**src/rtl/id_redirect_unit_pkg.sv**
```systemverilog
// id_redirect_unit_pkg: shared decode constants, FSM encoding and target helpers
// for the ID-stage branch/jump redirect unit.
package id_redirect_unit_pkg;

  // Primary opcodes of the control-transfer instructions resolved in ID
  localparam logic [5:0] OP_SPECIAL = 6'd0;
  localparam logic [5:0] OP_REGIMM  = 6'd1;
  localparam logic [5:0] OP_J       = 6'd2;
  localparam logic [5:0] OP_JAL     = 6'd3;
  localparam logic [5:0] OP_BEQ     = 6'd4;
  localparam logic [5:0] OP_BNE     = 6'd5;
  localparam logic [5:0] OP_BLEZ    = 6'd6;
  localparam logic [5:0] OP_BGTZ    = 6'd7;

  // SPECIAL funct for jr, and REGIMM rt selectors for bltz/bgez
  localparam logic [5:0] FN_JR   = 6'd8;
  localparam logic [4:0] RT_BLTZ = 5'd0;
  localparam logic [4:0] RT_BGEZ = 5'd1;

  typedef enum logic [1:0] {
    IDLE  = 2'd0,
    HOLD  = 2'd1,
    FLUSH = 2'd2
  } state_e;

  // PC-relative branch target; wraps at 32 bits
  function automatic logic [31:0] branch_target(input logic [31:0] pc_plus4,
                                                input logic [15:0] imm);
    return pc_plus4 + {{14{imm[15]}}, imm, 2'b00};
  endfunction

  // Pseudo-absolute jump target within the current 256 MB region
  function automatic logic [31:0] jump_target(input logic [31:0] pc_plus4,
                                              input logic [25:0] target);
    return {pc_plus4[31:28], target, 2'b00};
  endfunction

endpackage

```
**src/rtl/id_redirect_unit_branch_compare.sv**
```systemverilog
// branch_compare: combinational branch condition evaluator for the ID stage.
module branch_compare
  import id_redirect_unit_pkg::*;
(
  input  logic [5:0]  opcode,
  input  logic [4:0]  rt,
  input  logic [31:0] rs_data,
  input  logic [31:0] rt_data,
  output logic        taken
);

  logic rs_neg_s;
  logic rs_zero_s;

  assign rs_neg_s  = rs_data[31];
  assign rs_zero_s = (rs_data == 32'd0);

  // Evaluate the condition of the branch selected by opcode (and rt for REGIMM)
  always_comb begin
    taken = 1'b0;
    case (opcode)
      OP_BEQ:  taken = (rs_data == rt_data);
      OP_BNE:  taken = (rs_data != rt_data);
      OP_BLEZ: taken = rs_neg_s | rs_zero_s;
      OP_BGTZ: taken = ~rs_neg_s & ~rs_zero_s;
      OP_REGIMM: begin
        if (rt == RT_BLTZ) begin
          taken = rs_neg_s;
        end else if (rt == RT_BGEZ) begin
          taken = ~rs_neg_s;
        end else begin
          taken = 1'b0;
        end
      end
      default: taken = 1'b0;
    endcase
  end

endmodule

```
**src/rtl/id_redirect_unit.sv**
```systemverilog
// id_redirect_unit: decodes the IF/ID instruction, resolves branches/jumps in ID,
// drives the IF PC-select controls, stalls on operand hazards and flushes IF/ID
// after a taken redirect.
// Optional build macro ID_REDIRECT_STATS_EN adds taken-redirect and stall-cycle
// counters on oTakenCount / oStallCount.
module id_redirect_unit
  import id_redirect_unit_pkg::*;
#(
  parameter int unsigned STALL_MAX = 3
) (
  input  logic        Clk,
  input  logic        Reset,
  input  logic [31:0] iInstruction,
  input  logic [31:0] iPCPlus4,
  input  logic [31:0] iRsData,
  input  logic [31:0] iRtData,
  input  logic        iEXRegWrite,
  input  logic        iEXMemRead,
  input  logic [4:0]  iEXWriteReg,
  input  logic        iMEMMemRead,
  input  logic [4:0]  iMEMWriteReg,
  output logic        cPCSrc,
  output logic [31:0] PCSumImm,
  output logic        cPCMux,
  output logic [31:0] ReadReg1,
  output logic        oStall,
  output logic        oFlushIFID,
  output logic        oHazardErr
`ifdef ID_REDIRECT_STATS_EN
  ,
  output logic [31:0] oTakenCount,
  output logic [31:0] oStallCount
`endif
);

  // True when register r is about to be written by an instruction still in flight
  function automatic logic pending_write(input logic [4:0] r,
                                         input logic       ex_reg_write,
                                         input logic [4:0] ex_write_reg,
                                         input logic       mem_mem_read,
                                         input logic [4:0] mem_write_reg);
    return (r != 5'd0) &&
           ((ex_reg_write && (ex_write_reg == r)) ||
            (mem_mem_read && (mem_write_reg == r)));
  endfunction

  logic [5:0]  opcode_s;
  logic [4:0]  rs_s;
  logic [4:0]  rt_s;
  logic [5:0]  funct_s;
  logic        is_beq_bne_s;
  logic        is_branch_s;
  logic        is_jump_s;
  logic        is_jr_s;
  logic        cmp_taken_s;
  logic        ctrl_taken_s;
  logic        hazard_s;
  logic [31:0] target_s;

  state_e      state_r;
  state_e      state_next_s;
  logic [1:0]  cnt_r;
  logic [1:0]  cnt_next_s;
  logic        reach_s;
  logic        err_r;
  logic        src_s;
  logic        mux_s;
  logic        stall_s;
  logic        flush_s;

  // An EX load always asserts iEXRegWrite as well, so the load flag adds nothing
  logic        unused_s;
  assign unused_s = iEXMemRead;

  assign opcode_s = iInstruction[31:26];
  assign rs_s     = iInstruction[25:21];
  assign rt_s     = iInstruction[20:16];
  assign funct_s  = iInstruction[5:0];

  assign is_beq_bne_s = (opcode_s == OP_BEQ) || (opcode_s == OP_BNE);
  assign is_branch_s  = is_beq_bne_s ||
                        (opcode_s == OP_BLEZ) || (opcode_s == OP_BGTZ) ||
                        ((opcode_s == OP_REGIMM) &&
                         ((rt_s == RT_BLTZ) || (rt_s == RT_BGEZ)));
  assign is_jump_s    = (opcode_s == OP_J) || (opcode_s == OP_JAL);
  assign is_jr_s      = (opcode_s == OP_SPECIAL) && (funct_s == FN_JR);

  branch_compare u_branch_compare (
    .opcode  (opcode_s),
    .rt      (rt_s),
    .rs_data (iRsData),
    .rt_data (iRtData),
    .taken   (cmp_taken_s)
  );

  assign ctrl_taken_s = is_jump_s || is_jr_s || (is_branch_s && cmp_taken_s);

  // Jumps never read registers; only branches and jr can be held up
  assign hazard_s = (is_branch_s || is_jr_s) &&
                    (pending_write(rs_s, iEXRegWrite, iEXWriteReg,
                                   iMEMMemRead, iMEMWriteReg) ||
                     (is_beq_bne_s &&
                      pending_write(rt_s, iEXRegWrite, iEXWriteReg,
                                    iMEMMemRead, iMEMWriteReg)));

  assign target_s = is_jump_s ? jump_target(iPCPlus4, iInstruction[25:0])
                              : branch_target(iPCPlus4, iInstruction[15:0]);

  // FSM state register
  always_ff @(posedge Clk or negedge Reset) begin
    if (!Reset) begin
      state_r <= IDLE;
    end else begin
      state_r <= state_next_s;
    end
  end

  // Next-state and control outputs; HOLD resolves exactly like IDLE once clear
  always_comb begin
    state_next_s = state_r;
    src_s        = 1'b0;
    mux_s        = 1'b0;
    stall_s      = 1'b0;
    flush_s      = 1'b0;
    case (state_r)
      IDLE, HOLD: begin
        if (hazard_s) begin
          stall_s      = 1'b1;
          state_next_s = HOLD;
        end else if (ctrl_taken_s) begin
          if (is_jr_s) begin
            mux_s = 1'b1;
          end else begin
            src_s = 1'b1;
          end
          flush_s      = 1'b1;
          state_next_s = FLUSH;
        end else begin
          state_next_s = IDLE;
        end
      end
      FLUSH:   state_next_s = IDLE;
      default: state_next_s = IDLE;
    endcase
  end

  assign cnt_next_s = (cnt_r == 2'd3) ? 2'd3 : (cnt_r + 2'd1);
  assign reach_s    = (32'(cnt_next_s) >= STALL_MAX);

  // Saturating stall counter and sticky error; both clear on every IDLE entry
  always_ff @(posedge Clk or negedge Reset) begin
    if (!Reset) begin
      cnt_r <= 2'd0;
      err_r <= 1'b0;
    end else if (state_next_s == IDLE) begin
      cnt_r <= 2'd0;
      err_r <= 1'b0;
    end else if (stall_s) begin
      cnt_r <= cnt_next_s;
      err_r <= err_r | reach_s;
    end else begin
      cnt_r <= cnt_r;
      err_r <= err_r;
    end
  end

  // Outputs are held at zero while reset is low and during the FLUSH bubble
  assign cPCSrc     = Reset & src_s;
  assign cPCMux     = Reset & mux_s;
  assign oStall     = Reset & stall_s;
  assign oFlushIFID = Reset & flush_s;
  assign oHazardErr = err_r;
  assign PCSumImm   = (Reset && (state_r != FLUSH)) ? target_s : 32'd0;
  assign ReadReg1   = (Reset && (state_r != FLUSH)) ? iRsData  : 32'd0;

`ifdef ID_REDIRECT_STATS_EN
  logic [31:0] taken_cnt_r;
  logic [31:0] stall_cnt_r;

  // Wrapping event counters for taken redirects and stall cycles
  always_ff @(posedge Clk or negedge Reset) begin
    if (!Reset) begin
      taken_cnt_r <= 32'd0;
      stall_cnt_r <= 32'd0;
    end else begin
      taken_cnt_r <= taken_cnt_r + {31'd0, flush_s};
      stall_cnt_r <= stall_cnt_r + {31'd0, stall_s};
    end
  end

  assign oTakenCount = taken_cnt_r;
  assign oStallCount = stall_cnt_r;
`endif

endmodule
```
**config.mk**
```make
export PLATFORM = ihp-sg13g2
export DESIGN_NAME = id_redirect_unit
export DESIGN_NICKNAME = d
export VERILOG_FILES = /design/src/rtl/id_redirect_unit_pkg.sv /design/src/rtl/id_redirect_unit_branch_compare.sv /design/src/rtl/id_redirect_unit.sv
export SDC_FILE = /design/constraint.sdc
export NUM_CORES = 1
export LEC_CHECK = 0
export BUFFER_PORTS_ARGS = -buffer_cell sg13g2_buf_4
export CAP_MARGIN = 40
export CORE_MARGIN = 20
export CORE_UTILIZATION = 35
export CTS_CLUSTER_SIZE = 6
export DETAILED_ROUTE_END_ITERATION = 10
export PLACE_DENSITY_LB_ADDON = 0.08
export SLEW_MARGIN = 40
export SYNTH_ARGS = -nofsm -noshare
export SYNTH_HDL_FRONTEND = slang
export SYNTH_SLANG_ARGS = --single-unit
export TNS_END_PERCENT = 5
```
**constraint.sdc**
```tcl
create_clock -name Clk -period 4.7 [get_ports Clk]
set_input_delay 0.705 -clock Clk [delete_from_list [all_inputs] [get_ports Clk]]
set_output_delay 0.705 -clock Clk [all_outputs]
set_load 0.01 [all_outputs]
```
==> summary by stage, run 1 <==
Synth
In the synthesized netlist, the number of instances is 515. The mapped netlist covers 5580 um2. The post-synthesis net count is 658. The netlist uses 35 different library cells.

The post-synthesis compound-gate area fraction was 0.137. By area the synthesized netlist is led by sg13g2_xnor2_1 (16%), sg13g2_and2_1 (7.3%), sg13g2_xor2_1 (6.8%), sg13g2_nor2_1 (6.5%), sg13g2_nand3_1 (6.3%). The sequential fraction of the synthesis area is 0.0439. The top cell type by total area after synthesis is sg13g2_xnor2_1. The dominant synthesized flop cell is sg13g2_dfrbpq_1. The mean post-synth cell area is 10.8 um2. The fraction of synthesized area in multiplexers is 0.0462. The share of the synthesized area in the top cell type is 0.164. For this run, the number of Yosys warnings is 1. Of the total synthesized cell area, the portion taken by XOR and XNOR cells is 0.231. The main combinational cell family by area after synthesis is simple AND/OR/NAND/NOR gates. The number of synthesized register bits is 5. The simple-gate share of the synthesized area is 0.467.

Pwr
The clock network power share is 0.092. The total power draw is 0.393 mW. The total power divided by cell area is 46.3 nW/um2.

Summed over all cells, the static leakage comes to 482 nW. The power dissipated by switching net loads is 0.145 mW. The internal portion of total power is 0.248 mW. Across the VDD grid, the largest voltage drop is 1.07 mV. The part of the power in combinational logic is 0.760. The net switching fraction of the power is 0.368.

Of the total power, registers draw 0.148.

CTS
The clock passes through at most 2 buffers. TritonCTS built the clock tree. Once the clock tree was built, the setup fixing pass inserted 0 buffers. The cts-stage hold buffer count is 0.

The clock drives 5 sinks. The quantity of gates resized following cts is 0. The master cell of the clock root buffer is sg13g2_buf_4.

The clock slew at the register clock pins of the worst setup and hold paths is 0.03 ns. In this run the number of H-tree levels came out at 1. The clock latency on the worst-skew pair is 0.16 ns.

Counting the buffers created by CTS gives 3.

Critical path
On the worst path, the slowest cell contributes a delay of 0.41 ns. The largest fanout on the critical path is 6. The arrival time at the worst endpoint is 2.55 ns. For this design, the slowest cell found on the critical path is sg13g2_a221oi_1. Traced cell by cell, the critical path runs through buf_4 > nor2_2 > o21ai_1 > a221oi_1 > a21o_2 > a21oi_2 > o21ai_1 > mux2_1 > or4_1 > nand3_1 > buf_4. The total buffers and inverters traversed by the critical path is 2. Among cell families on the critical path, the largest total delay comes from compound AO/OA/AOI/OAI gates. The worst setup path is captured at a primary output. The kind of launch point of the worst setup path is an input port. The type of the setup path with the least slack is input port to primary output. For the worst setup path, the data required time is 3.99 ns.

Timing
The normalized max-slew margin is 0.824. The final critical-path share of the clock period is 0.692. At the pin with the least slew margin, the transition time is 0.442 ns.

The final number of setup-violating endpoints is 0. Setup repair after global routing left no endpoint under its margin. The final sum of negative setup slack is 0 ns. The final hold violation count is 0. The final setup skew is 0.000309 ns. The minimum period implied by the final worst setup slack is 3.25 ns. The number of pins exceeding their max-slew limit in the final report is 0. Derived from the worst setup path, the maximum achievable clock frequency is 307 MHz. The number of max-fanout violations in the final report came to 0.

GRT
The number of antenna violations at the first check in global routing is 0. The first global-routing pass estimated 31000 um of wire. In the global route stage, Metal2 resource usage came out at 0.243. The layer with the highest usage after global routing is Metal2. The global-route usage over all layers is 0.0963. The total overflow left after global routing is 0.

The via count of the first global-routing pass is 4292. Entering global routing, the biggest net connects 9 pins. For this run, global-route usage on Metal3 was measured as 0.149. The Metal4 track demand over resource in global routing is 0.00405.

Final layout
The share of post-route cells with drive strength above 1 is 0.319. The commonest non-fill, non-tap cell in the layout is sg13g2_buf_4. The filler cells instantiated in the layout total 921. The area growth from synthesis to layout is 51.9%. The net count of the finished layout is 853. The repair_antennas step left the layout with diodes totalling 0. The top cell types in the final layout, fill and taps aside, are sg13g2_buf_4 (213), sg13g2_xnor2_1 (63), sg13g2_nor2_1 (50).

Route
The average via count per standard cell is 5.76. The final layout contains routed wiring with a total length of 20200 um. The number of search-and-repair iterations in the first detailed-routing pass is 4. The antenna violation net count after detailed routing is 0. Summing over every cut layer, the via total after detailed routing is 4081. The average wire per standard cell is 28.4 um. The number of violations reported at the end of detailed-routing iteration 0 is 197. The residual DRC count is 0.

Flow run
The max-cap violation count is 0.

Floorplan
The top-level I/O count is 212. The number of standard-cell rows in the floorplan is 32. Tap insertion was completed with 0 tapcells. The width of the chip is 166 um. The effective utilization at floorplan is 0.367.

The overall die area is 27700 um2. The die height is 166 um. The area of the core region is 15200 um2.

Place
The final HPWL from detailed placement is 18200 um. The weighted congestion reported at the end of routability-driven placement is 0.639. In this run the tool buffered the top-level ports with 210 buffer cells.

Hold path
The worst hold path belongs to the class register to register.

Status
The flow ran to the end, and the final reports show no timing, DRC or antenna violations.
## cell type report
class                   count  area [um2]  area share
multi-input cells         456        4920       0.580
clock inverters             1        5.44    0.000642
repair buffers            228        3180       0.375
clock buffers               3        43.5     0.00513
inverters                  16        87.1      0.0103
flip-flops and latches      5         245      0.0289
## cell usage after synthesis, types with 7 or more instances
library cell     instances
sg13g2_nor3_1           10
sg13g2_buf_2            17
sg13g2_mux2_1           12
sg13g2_or4_1             9
sg13g2_xnor2_1          63
sg13g2_nand3_1          39
sg13g2_or2_1             9
sg13g2_a21o_1           10
sg13g2_nor2b_1          17
sg13g2_nor4_1           20
sg13g2_inv_1            16
sg13g2_o21ai_1          27
sg13g2_nand2b_1          7
sg13g2_nor2_1           50
sg13g2_buf_1            19
sg13g2_nand4_1          22
sg13g2_nand2_1          31
sg13g2_and2_1           45
sg13g2_xor2_1           26
sg13g2_a21oi_1          17
## per-stage QoR
stage          area (um2)  hold slack (ns)  worst slack (ns)  std cells   util
6_report             8480            0.292              1.45        709  0.557
5_1_grt              8480            0.311              1.27        709  0.557
4_1_cts              8480            0.294              1.45        709  0.557
3_5_place_dp         8430            0.284              1.46        705  0.554
3_3_place_gp         8430            0.275              1.49        705  0.554
2_1_floorplan        5580            0.270              1.99        515      -
## flip-flops by register name (all words and copies together), names as in the netlist
| name | count |
|---|---|
| cnt_r | 2 |
| state_r | 2 |
| oHazardErr | 1 |
## metal layers
| metal | vias up | part of all wire | wire [um] |
|---|---|---|---|
| Metal3 | 58 | 0.43 | 8740 |
| Metal1 | 2165 | - | - |
| Metal5 | - | 0.00015 | 3 |
| Metal2 | 1856 | 0.55 | 11000 |
| Metal4 | 2 | 0.019 | 377 |
## worst reg2reg max path: stages (launching register included)
cell and delay (ns):
sg13g2_dfrbpq_1 0.20, sg13g2_or2_1 0.12, sg13g2_a21oi_1 0.12, sg13g2_nor2_1 0.08, sg13g2_nor2_1 0.07
## power groups by stage
stage               Clock [mW]  Combinational, mW  Sequential, mW
floorplan                    0              0.145          0.0587
global placement             0              0.295          0.0587
detailed placement           0              0.299          0.0587
CTS                     0.0365              0.300          0.0582
global route            0.0391              0.326          0.0581
finish                  0.0362              0.298          0.0582
## cell families after synthesis
group / after synthesis
mux: 14
xor+xnor: 89
buf+inv: 54
compound gates: 72
flops: 5
simple gates: 281
## final timing paths
check | slack (ns) | to | cells past startpoint | startpoint
max reg2reg | 3.99 | cnt_r[1] | 4 | state_r[1]
min | 0.29 | oHazardErr | 2 | oHazardErr
min in group asynchronous | 0.75 | oHazardErr | 1 | Reset
max | 1.45 | PCSumImm[20] | 11 | iInstruction[1]
min reg2reg | 0.29 | oHazardErr | 2 | oHazardErr
max in group asynchronous | 3.93 | cnt_r[1] | 1 | Reset
No activity file was read; power rests on OpenSTA's default activity.
==> run 2, diff against run 1 <==
clock period = 3.41 ns   (was 4.7 ns; I/O delays follow)
==> run 2 against run 1 <==
Net effect:
- wire length increased by 1.6%
- setup slack got worse by 0.96 ns
- clock skew about the same
- global-route usage increased by 0.15 points
- combinational power increased by 39%
- non-clock buffer count increased by 2
- utilization increased by 0.095 points
- power increased by 38%
- clock power increased by 35%
- highest routed layer unchanged
==> summary by stage, run 2 (synthesis results as in run 1) <==
Timing
The final sum of negative setup slack is 0 ns (unchanged). The maximum operating frequency is 342 MHz. The normalized max-slew margin is 0.805 (was 0.824). The number of max-fanout violations in the final report is 0 (unchanged). The final worst-path setup slack is 0.484 ns (was 1.45 ns). The transition time at the pin with the least slew margin was 0.490 ns (was 0.442 ns).

For the finished layout, the period the worst path requires is 2.93 ns. The final hold violation count is 0 (unchanged). In the finished design, the share of the clock period the worst path needs comes to 0.858.

RSZ-0062 raised after global routing: no (unchanged). The number of pins exceeding their max-slew limit in the final report is 0 (unchanged). The final setup skew is 0.000457 ns (was 0.000309 ns).

The final number of setup-violating endpoints is 0 (unchanged).

Floorplan
The overall die area came to 27700 um2 (unchanged). The width of the chip was 166 um (unchanged). The area of the core region came to 15200 um2 (unchanged). The number of standard-cell rows in the floorplan came to 32 (unchanged). The number of well-tap cells placed is 0 (unchanged).

The die height is 166 um (unchanged). The top-level I/O count is 212 (unchanged). The effective utilization at floorplan is 0.367 (unchanged).

Final layout
The final antenna diode count came to 0 (unchanged). The area growth from synthesis to layout is 52.2% (was 51.9%). Most used cells in the layout excluding fill and tap cells: sg13g2_buf_4 (213), sg13g2_xnor2_1 (63), sg13g2_nor2_1 (50) (unchanged). The share of post-route cells with drive strength above 1 is 0.318 (was 0.319).

The post-layout instance area is 8500 um2 (was 8480 um2). The commonest non-fill, non-tap cell in the layout is sg13g2_buf_4 (unchanged). The net count of the finished layout is 855 (was 853).

Route
The overall via count from detail_route is 4177 (was 4081). The average via count per standard cell is 5.87 (was 5.76). The residual DRC count came to 0 (unchanged). The number of search-and-repair iterations in the first detailed-routing pass was 5 (was 4). The antenna violation net count after detailed routing is 0 (unchanged). The average wire per standard cell is 28.8 um (was 28.4 um). The detailed-route wire length is 20500 um (was 20200 um). The number of violations reported at the end of detailed-routing iteration 0 is 167 (was 197).

GRT
The global-route usage over all layers came to 0.0978 (was 0.0963). The final global-route overflow total is 0 (unchanged). The number of antenna violations at the first check in global routing is 0 (unchanged). The via count of the first global-routing pass was 4275 (was 4292). The pin count of the biggest net entering global routing is 9 (unchanged). The global-route wire length before repair is 31400 um (was 31000 um).

CTS
The clock latency on the worst-skew pair is 0.16 ns (about the same). The total CTS buffers came to 3 (unchanged). The maximum root-to-sink buffer count is 2 (unchanged). The depth of the CTS H-tree is 1 (unchanged). The clock slew at the register clock pins of the worst setup and hold paths is 0.03 ns (about the same). The number of buffers inserted to repair setup after CTS was 0 (unchanged). The quantity of gates resized following cts came to 0 (unchanged). The master cell of the clock root buffer is sg13g2_buf_4 (unchanged). The number of sinks handled by clock tree synthesis came to 5 (unchanged).

The cts-stage hold buffer count is 0 (unchanged). The TritonCTS clock tree is built (unchanged).

Critical path
The launch point of the worst path is iInstruction[1] (unchanged). The number of cell instances on the worst register-to-register path is 4 (unchanged). Chain of cells forming the critical path: buf_4 > nor2_2 > o21ai_1 > a221oi_1 > a21o_2 > a21oi_2 > o21ai_1 > mux2_2 > nor4_1 > nand3b_1 > buf_4 (was buf_4 > nor2_2 > o21ai_1 > a221oi_1 > a21o_2 > a21oi_2 > o21ai_1 > mux2_1 > or4_1 > nand3_1 > buf_4). The slowest cell on the critical path is sg13g2_a221oi_1 (unchanged). The largest fanout on the critical path came to 6 (unchanged).

The arrival time at the worst endpoint is 2.41 ns (was 2.55 ns). The longest individual stage delay on the worst path is 0.45 ns (was 0.41 ns). The total buffers and inverters traversed by the critical path is 2 (unchanged). The kind of launch point of the worst setup path was an input port (unchanged). The critical path endpoint category is a primary output (unchanged).

The cell family with the largest share of critical-path delay is compound AO/OA/AOI/OAI gates (unchanged). The type of the setup path with the least slack is input port to primary output (unchanged). The required time of the critical path is 2.90 ns (was 3.99 ns). The path length in cells of the critical path was 11 (unchanged). The startpoint of the worst-slack reg-to-reg timing path was state_r[1] (unchanged).

Pwr
The total power divided by cell area is 63.9 nW/um2 (was 46.3 nW/um2). The static power due to leakage is 480 nW (was 482 nW). The largest voltage drop on the vdd net was 2.18 mV (was 1.07 mV).

Place
The placed cell area is 8450 um2 (was 8430 um2). The setup slack at placement came to 0.525 ns (was 1.46 ns). The number of buffers inserted by port buffering is 210 (unchanged).

The weighted congestion reported at the end of routability-driven placement is 0.638 (was 0.639). The final HPWL from detailed placement is 18500 um (was 18200 um).

Status
Run status: complete, no violations (unchanged).

Hold path
The startpoint of the lowest-slack hold path is oHazardErr (unchanged). The cell count of the worst hold path is 2 (unchanged). The class of the tightest hold or removal check is register to register (unchanged).

Flow run
The max-cap violation count was 0 (unchanged).
run 2: changes by cell type in the layout (fill, tap and decap cells not counted), sizes merged:
| cell | previous run | this run |
|---|---|---|
| buf | 231 | 233 |
run 2: per-stage QoR:
step	utilization	std cells	total power, mW	hold slack [ns]
global placement	0.555	707	0.488	0.279
floorplan	-	515	0.281	0.270
CTS	0.558	711	0.545	0.295
detailed placement	0.555	707	0.495	0.286
finish	0.558	711	0.543	0.288
global route	0.558	711	0.584	0.304
run 2: area by class of cell:
class / count / area (um2)
Fill cell: 932 / 6720
Multi-Input combinational cell: 456 / 4920
Timing Repair Buffer: 230 / 3190
Sequential cell: 5 / 245
Inverter: 16 / 87.1
Clock buffer: 3 / 43.5
Clock inverter: 1 / 5.44
run 2: final timing paths:
check	slack, ns	end
setup / recovery	0.48	PCSumImm[22]
hold reg to reg	0.29	oHazardErr
min in group asynchronous	0.56	state_r[1]
setup reg to reg	2.72	cnt_r[1]
max in group asynchronous	2.83	cnt_r[1]
hold / removal	0.29	oHazardErr
run 2: metal layers:
metal / global-route usage / wire, um / up-vias
Metal3: 0.148 / 8740 / 93
Metal5: 0 / 7 / -
Metal1: - / - / 2171
Metal2: 0.254 / 11300 / 1911
Metal4: 0.000971 / 460 / 2
run 2: power by group:
part	internal [mW]	switching [mW]
Sequential	0.0799	0.000223
Clock	0.0329	0.0158
Combinational	0.229	0.185
Total	0.342	0.201
run 2: worst register-to-register path, stage delays in order (launching register included):
cell and delay, ns:
sg13g2_dfrbpq_1 0.19, sg13g2_or2_1 0.12, sg13g2_a21oi_1 0.12, sg13g2_nor2_1 0.07
sg13g2_nor2_1 0.06
==> run 3, diff against run 2 <==
GPL_TIMING_DRIVEN = 0   (was unset)
==> run 3 against run 2 <==
Net effect:
- wire length up 3.1%
- global-route usage up 0.19 points
- hold slack gained 0.0091 ns
- sequential share of layout area about the same
- flip-flop and latch count unchanged
- power rose by 0.72%
- final area increased by 0.47%
- clock power is 3% higher
- count of clock-buffer cells in the layout unchanged
- largest cell class unchanged
==> summary by stage, run 3 (synthesis results as in run 1) <==
Status
Run status: complete, no violations (unchanged).

Critical path
The critical path endpoint category is a primary output (unchanged). Chain of cells forming the critical path: buf_4 > nor2_2 > o21ai_1 > a221oi_1 > buf_4 > a21o_2 > a21oi_2 > o21ai_1 > mux2_2 > nor4_1 > nand3b_1 > buf_4 (was buf_4 > nor2_2 > o21ai_1 > a221oi_1 > a21o_2 > a21oi_2 > o21ai_1 > mux2_2 > nor4_1 > nand3b_1 > buf_4). The cell repeated most along the worst path is sg13g2_buf_4.

The longest individual stage delay on the worst path is 0.28 ns (was 0.45 ns). The type of the setup path with the least slack was input port to primary output (unchanged). The kind of launch point of the worst setup path is an input port (unchanged). The slowest cell on the critical path is sg13g2_o21ai_1 (was sg13g2_a221oi_1). The arrival time at the worst endpoint is 2.17 ns (was 2.41 ns). The largest fanout on the critical path is 6 (unchanged).

The required time of the critical path is 2.90 ns (about the same).

Final layout
The share of post-route cells with drive strength above 1 is 0.312 (was 0.318). The number of fill cells is 946 (was 932). Most used cells in the layout excluding fill and tap cells: sg13g2_buf_4 (196), sg13g2_xnor2_1 (63), sg13g2_nor2_1 (50) (was sg13g2_buf_4 (213), sg13g2_xnor2_1 (63), sg13g2_nor2_1 (50)). The net count of the finished layout is 871 (was 855). The final antenna diode count was 0 (unchanged).

The area growth from synthesis to layout was 52.9% (was 52.2%). The commonest non-fill, non-tap cell in the layout was sg13g2_buf_4 (unchanged).

GRT
The global-route wire length before repair came to 31900 um (was 31400 um). The final global-route overflow total came to 0 (unchanged). The number of antenna violations at the first check in global routing is 0 (unchanged). The global-route usage over all layers is 0.0997 (was 0.0978). The pin count of the biggest net entering global routing came to 9 (unchanged).

The via count of the first global-routing pass is 4323 (was 4275).

Place
The final HPWL from detailed placement is 19000 um (was 18500 um). The weighted congestion reported at the end of routability-driven placement is 0.625 (was 0.638). The number of buffers inserted by port buffering is 192 (was 210). The setup slack at placement is 0.700 ns (was 0.525 ns).

Timing
The worst hold margin is 0.297 ns (was 0.288 ns). The final hold violation count was 0 (unchanged). The final worst-path setup slack came to 0.733 ns (was 0.484 ns). The final sum of negative setup slack is 0 ns (unchanged). The transition time at the pin with the least slew margin was 0.310 ns (was 0.490 ns). The normalized max-slew margin came to 0.876 (was 0.805). The maximum operating frequency came to 374 MHz (was 342 MHz). The final number of setup-violating endpoints came to 0 (unchanged).

RSZ-0062 raised after global routing: no (unchanged). The number of pins exceeding their max-slew limit in the final report is 0 (unchanged). The minimum period implied by the final worst setup slack is 2.68 ns (was 2.93 ns). The final setup skew is 0.00161 ns (was 0.000457 ns).

The number of max-fanout violations in the final report was 0 (unchanged). The final critical-path share of the clock period is 0.785 (was 0.858).

Floorplan
The top-level I/O count was 212 (unchanged). The number of well-tap cells placed came to 0 (unchanged). The width of the chip was 166 um (unchanged).

The die height is 166 um (unchanged). The number of standard-cell rows in the floorplan is 32 (unchanged). The overall die area came to 27700 um2 (unchanged). The area of the core region came to 15200 um2 (unchanged). The effective utilization at floorplan is 0.367 (unchanged).

CTS
The master cell of the clock root buffer is sg13g2_buf_4 (unchanged). The maximum root-to-sink buffer count is 2 (unchanged). The depth of the CTS H-tree is 1 (unchanged). The clock slew at the register clock pins of the worst setup and hold paths is 0.03 ns (about the same). The TritonCTS clock tree is built (unchanged). The number of sinks handled by clock tree synthesis came to 5 (unchanged). The number of buffers inserted to repair setup after CTS is 0 (unchanged). The quantity of gates resized following cts was 0 (unchanged). The clock latency on the worst-skew pair came to 0.16 ns (about the same). The cts-stage hold buffer count was 0 (unchanged). The total CTS buffers is 3 (unchanged).

Route
The detailed-route wire length came to 21100 um (was 20500 um). The antenna violation net count after detailed routing is 0 (unchanged). The overall via count from detail_route is 4230 (was 4177).

The residual DRC count was 0 (unchanged). The number of violations reported at the end of detailed-routing iteration 0 is 193 (was 167). The Metal4 routed wirelength is 507 um (was 460 um).

The number of search-and-repair iterations in the first detailed-routing pass is 4 (was 5). The length of routed Metal3 wiring is 9270 um (was 8740 um). The sum of routed wire segments on Metal2 is 11300 um (about the same). The average via count per standard cell came to 5.82 (was 5.87).

The average wire per standard cell was 29.0 um (was 28.8 um).

Pwr
The static power due to leakage is 471 nW (was 480 nW). The largest voltage drop on the vdd net was 3.69 mV (was 2.18 mV). The total power divided by cell area is 64.1 nW/um2 (was 63.9 nW/um2).

Hold path
The class of the tightest hold or removal check is register to register (unchanged).

Flow run
The max-cap violation count is 0 (unchanged).
==> run 3: changes by cell type in the layout (fill, tap and decap cells not counted) <==
cell	before	now
sg13g2_buf_4	213	196
sg13g2_buf_1	20	35
sg13g2_buf_8	0	1
sg13g2_buf_2	0	17
==> run 3: routing by layer <==
| layer | global-route usage | vias to the layer above | share of wire |
|---|---|---|---|
| Metal5 | 0 | - | 0 |
| Metal4 | 0.000971 | 0 | 0.024 |
| Metal3 | 0.156 | 83 | 0.44 |
| Metal2 | 0.253 | 1942 | 0.54 |
| Metal1 | - | 2205 | - |
==> run 3: final cells by class <==
| type | instances | area, um2 | area share |
|---|---|---|---|
| buffer | 38 | 330 | 0.0387 |
| clock buffer | 3 | 43.5 | 0.00510 |
| clock inverter | 1 | 5.44 | 0.000638 |
| inverter | 16 | 87.1 | 0.0102 |
| multi-input combinational | 456 | 4920 | 0.577 |
| sequential | 5 | 245 | 0.0287 |
| timing repair buffer | 208 | 2900 | 0.340 |
==> run 3: path summary, 6_finish.rpt <==
| kind | startpoint | end | slack [ns] | depth (start not counted) |
|---|---|---|---|---|
| worst min-delay path | oHazardErr | oHazardErr | 0.30 | 2 |
| worst min register to register | oHazardErr | oHazardErr | 0.30 | 2 |
| min in group asynchronous | Reset | oHazardErr | 0.56 | 1 |
| worst max-delay path | iInstruction[1] | PCSumImm[22] | 0.73 | 12 |
| max in group asynchronous | Reset | state_r[1] | 2.83 | 1 |
| worst max register to register | state_r[1] | cnt_r[0] | 2.68 | 4 |
==> run 3: power by group <==
group	total, mW	internal (mW)	switching, mW
clock network	0.0505	0.0329	0.0173
logic	0.416	0.229	0.187
registers	0.0802	0.0799	0.000250
==> run 3: critical path, delay by kind of cell <==
| family | cells | cell delay, ns |
|---|---|---|
| buffers and inverters | 3 | 0.32 |
| and+or+nand+nor | 3 | 0.29 |
| AOI/OAI and AO/OA | 5 | 0.79 |
| muxes | 1 | 0.25 |
==> run 3: stage by stage <==
stage / util / total power [mW] / std cells / cell area [um2]
2_1_floorplan: - / 0.281 / 515 / 5580
3_3_place_gp: 0.550 / 0.487 / 707 / 8370
3_5_place_dp: 0.558 / 0.497 / 723 / 8490
4_1_cts: 0.561 / 0.549 / 727 / 8530
5_1_grt: 0.561 / 0.585 / 727 / 8530
6_report: 0.561 / 0.547 / 727 / 8530
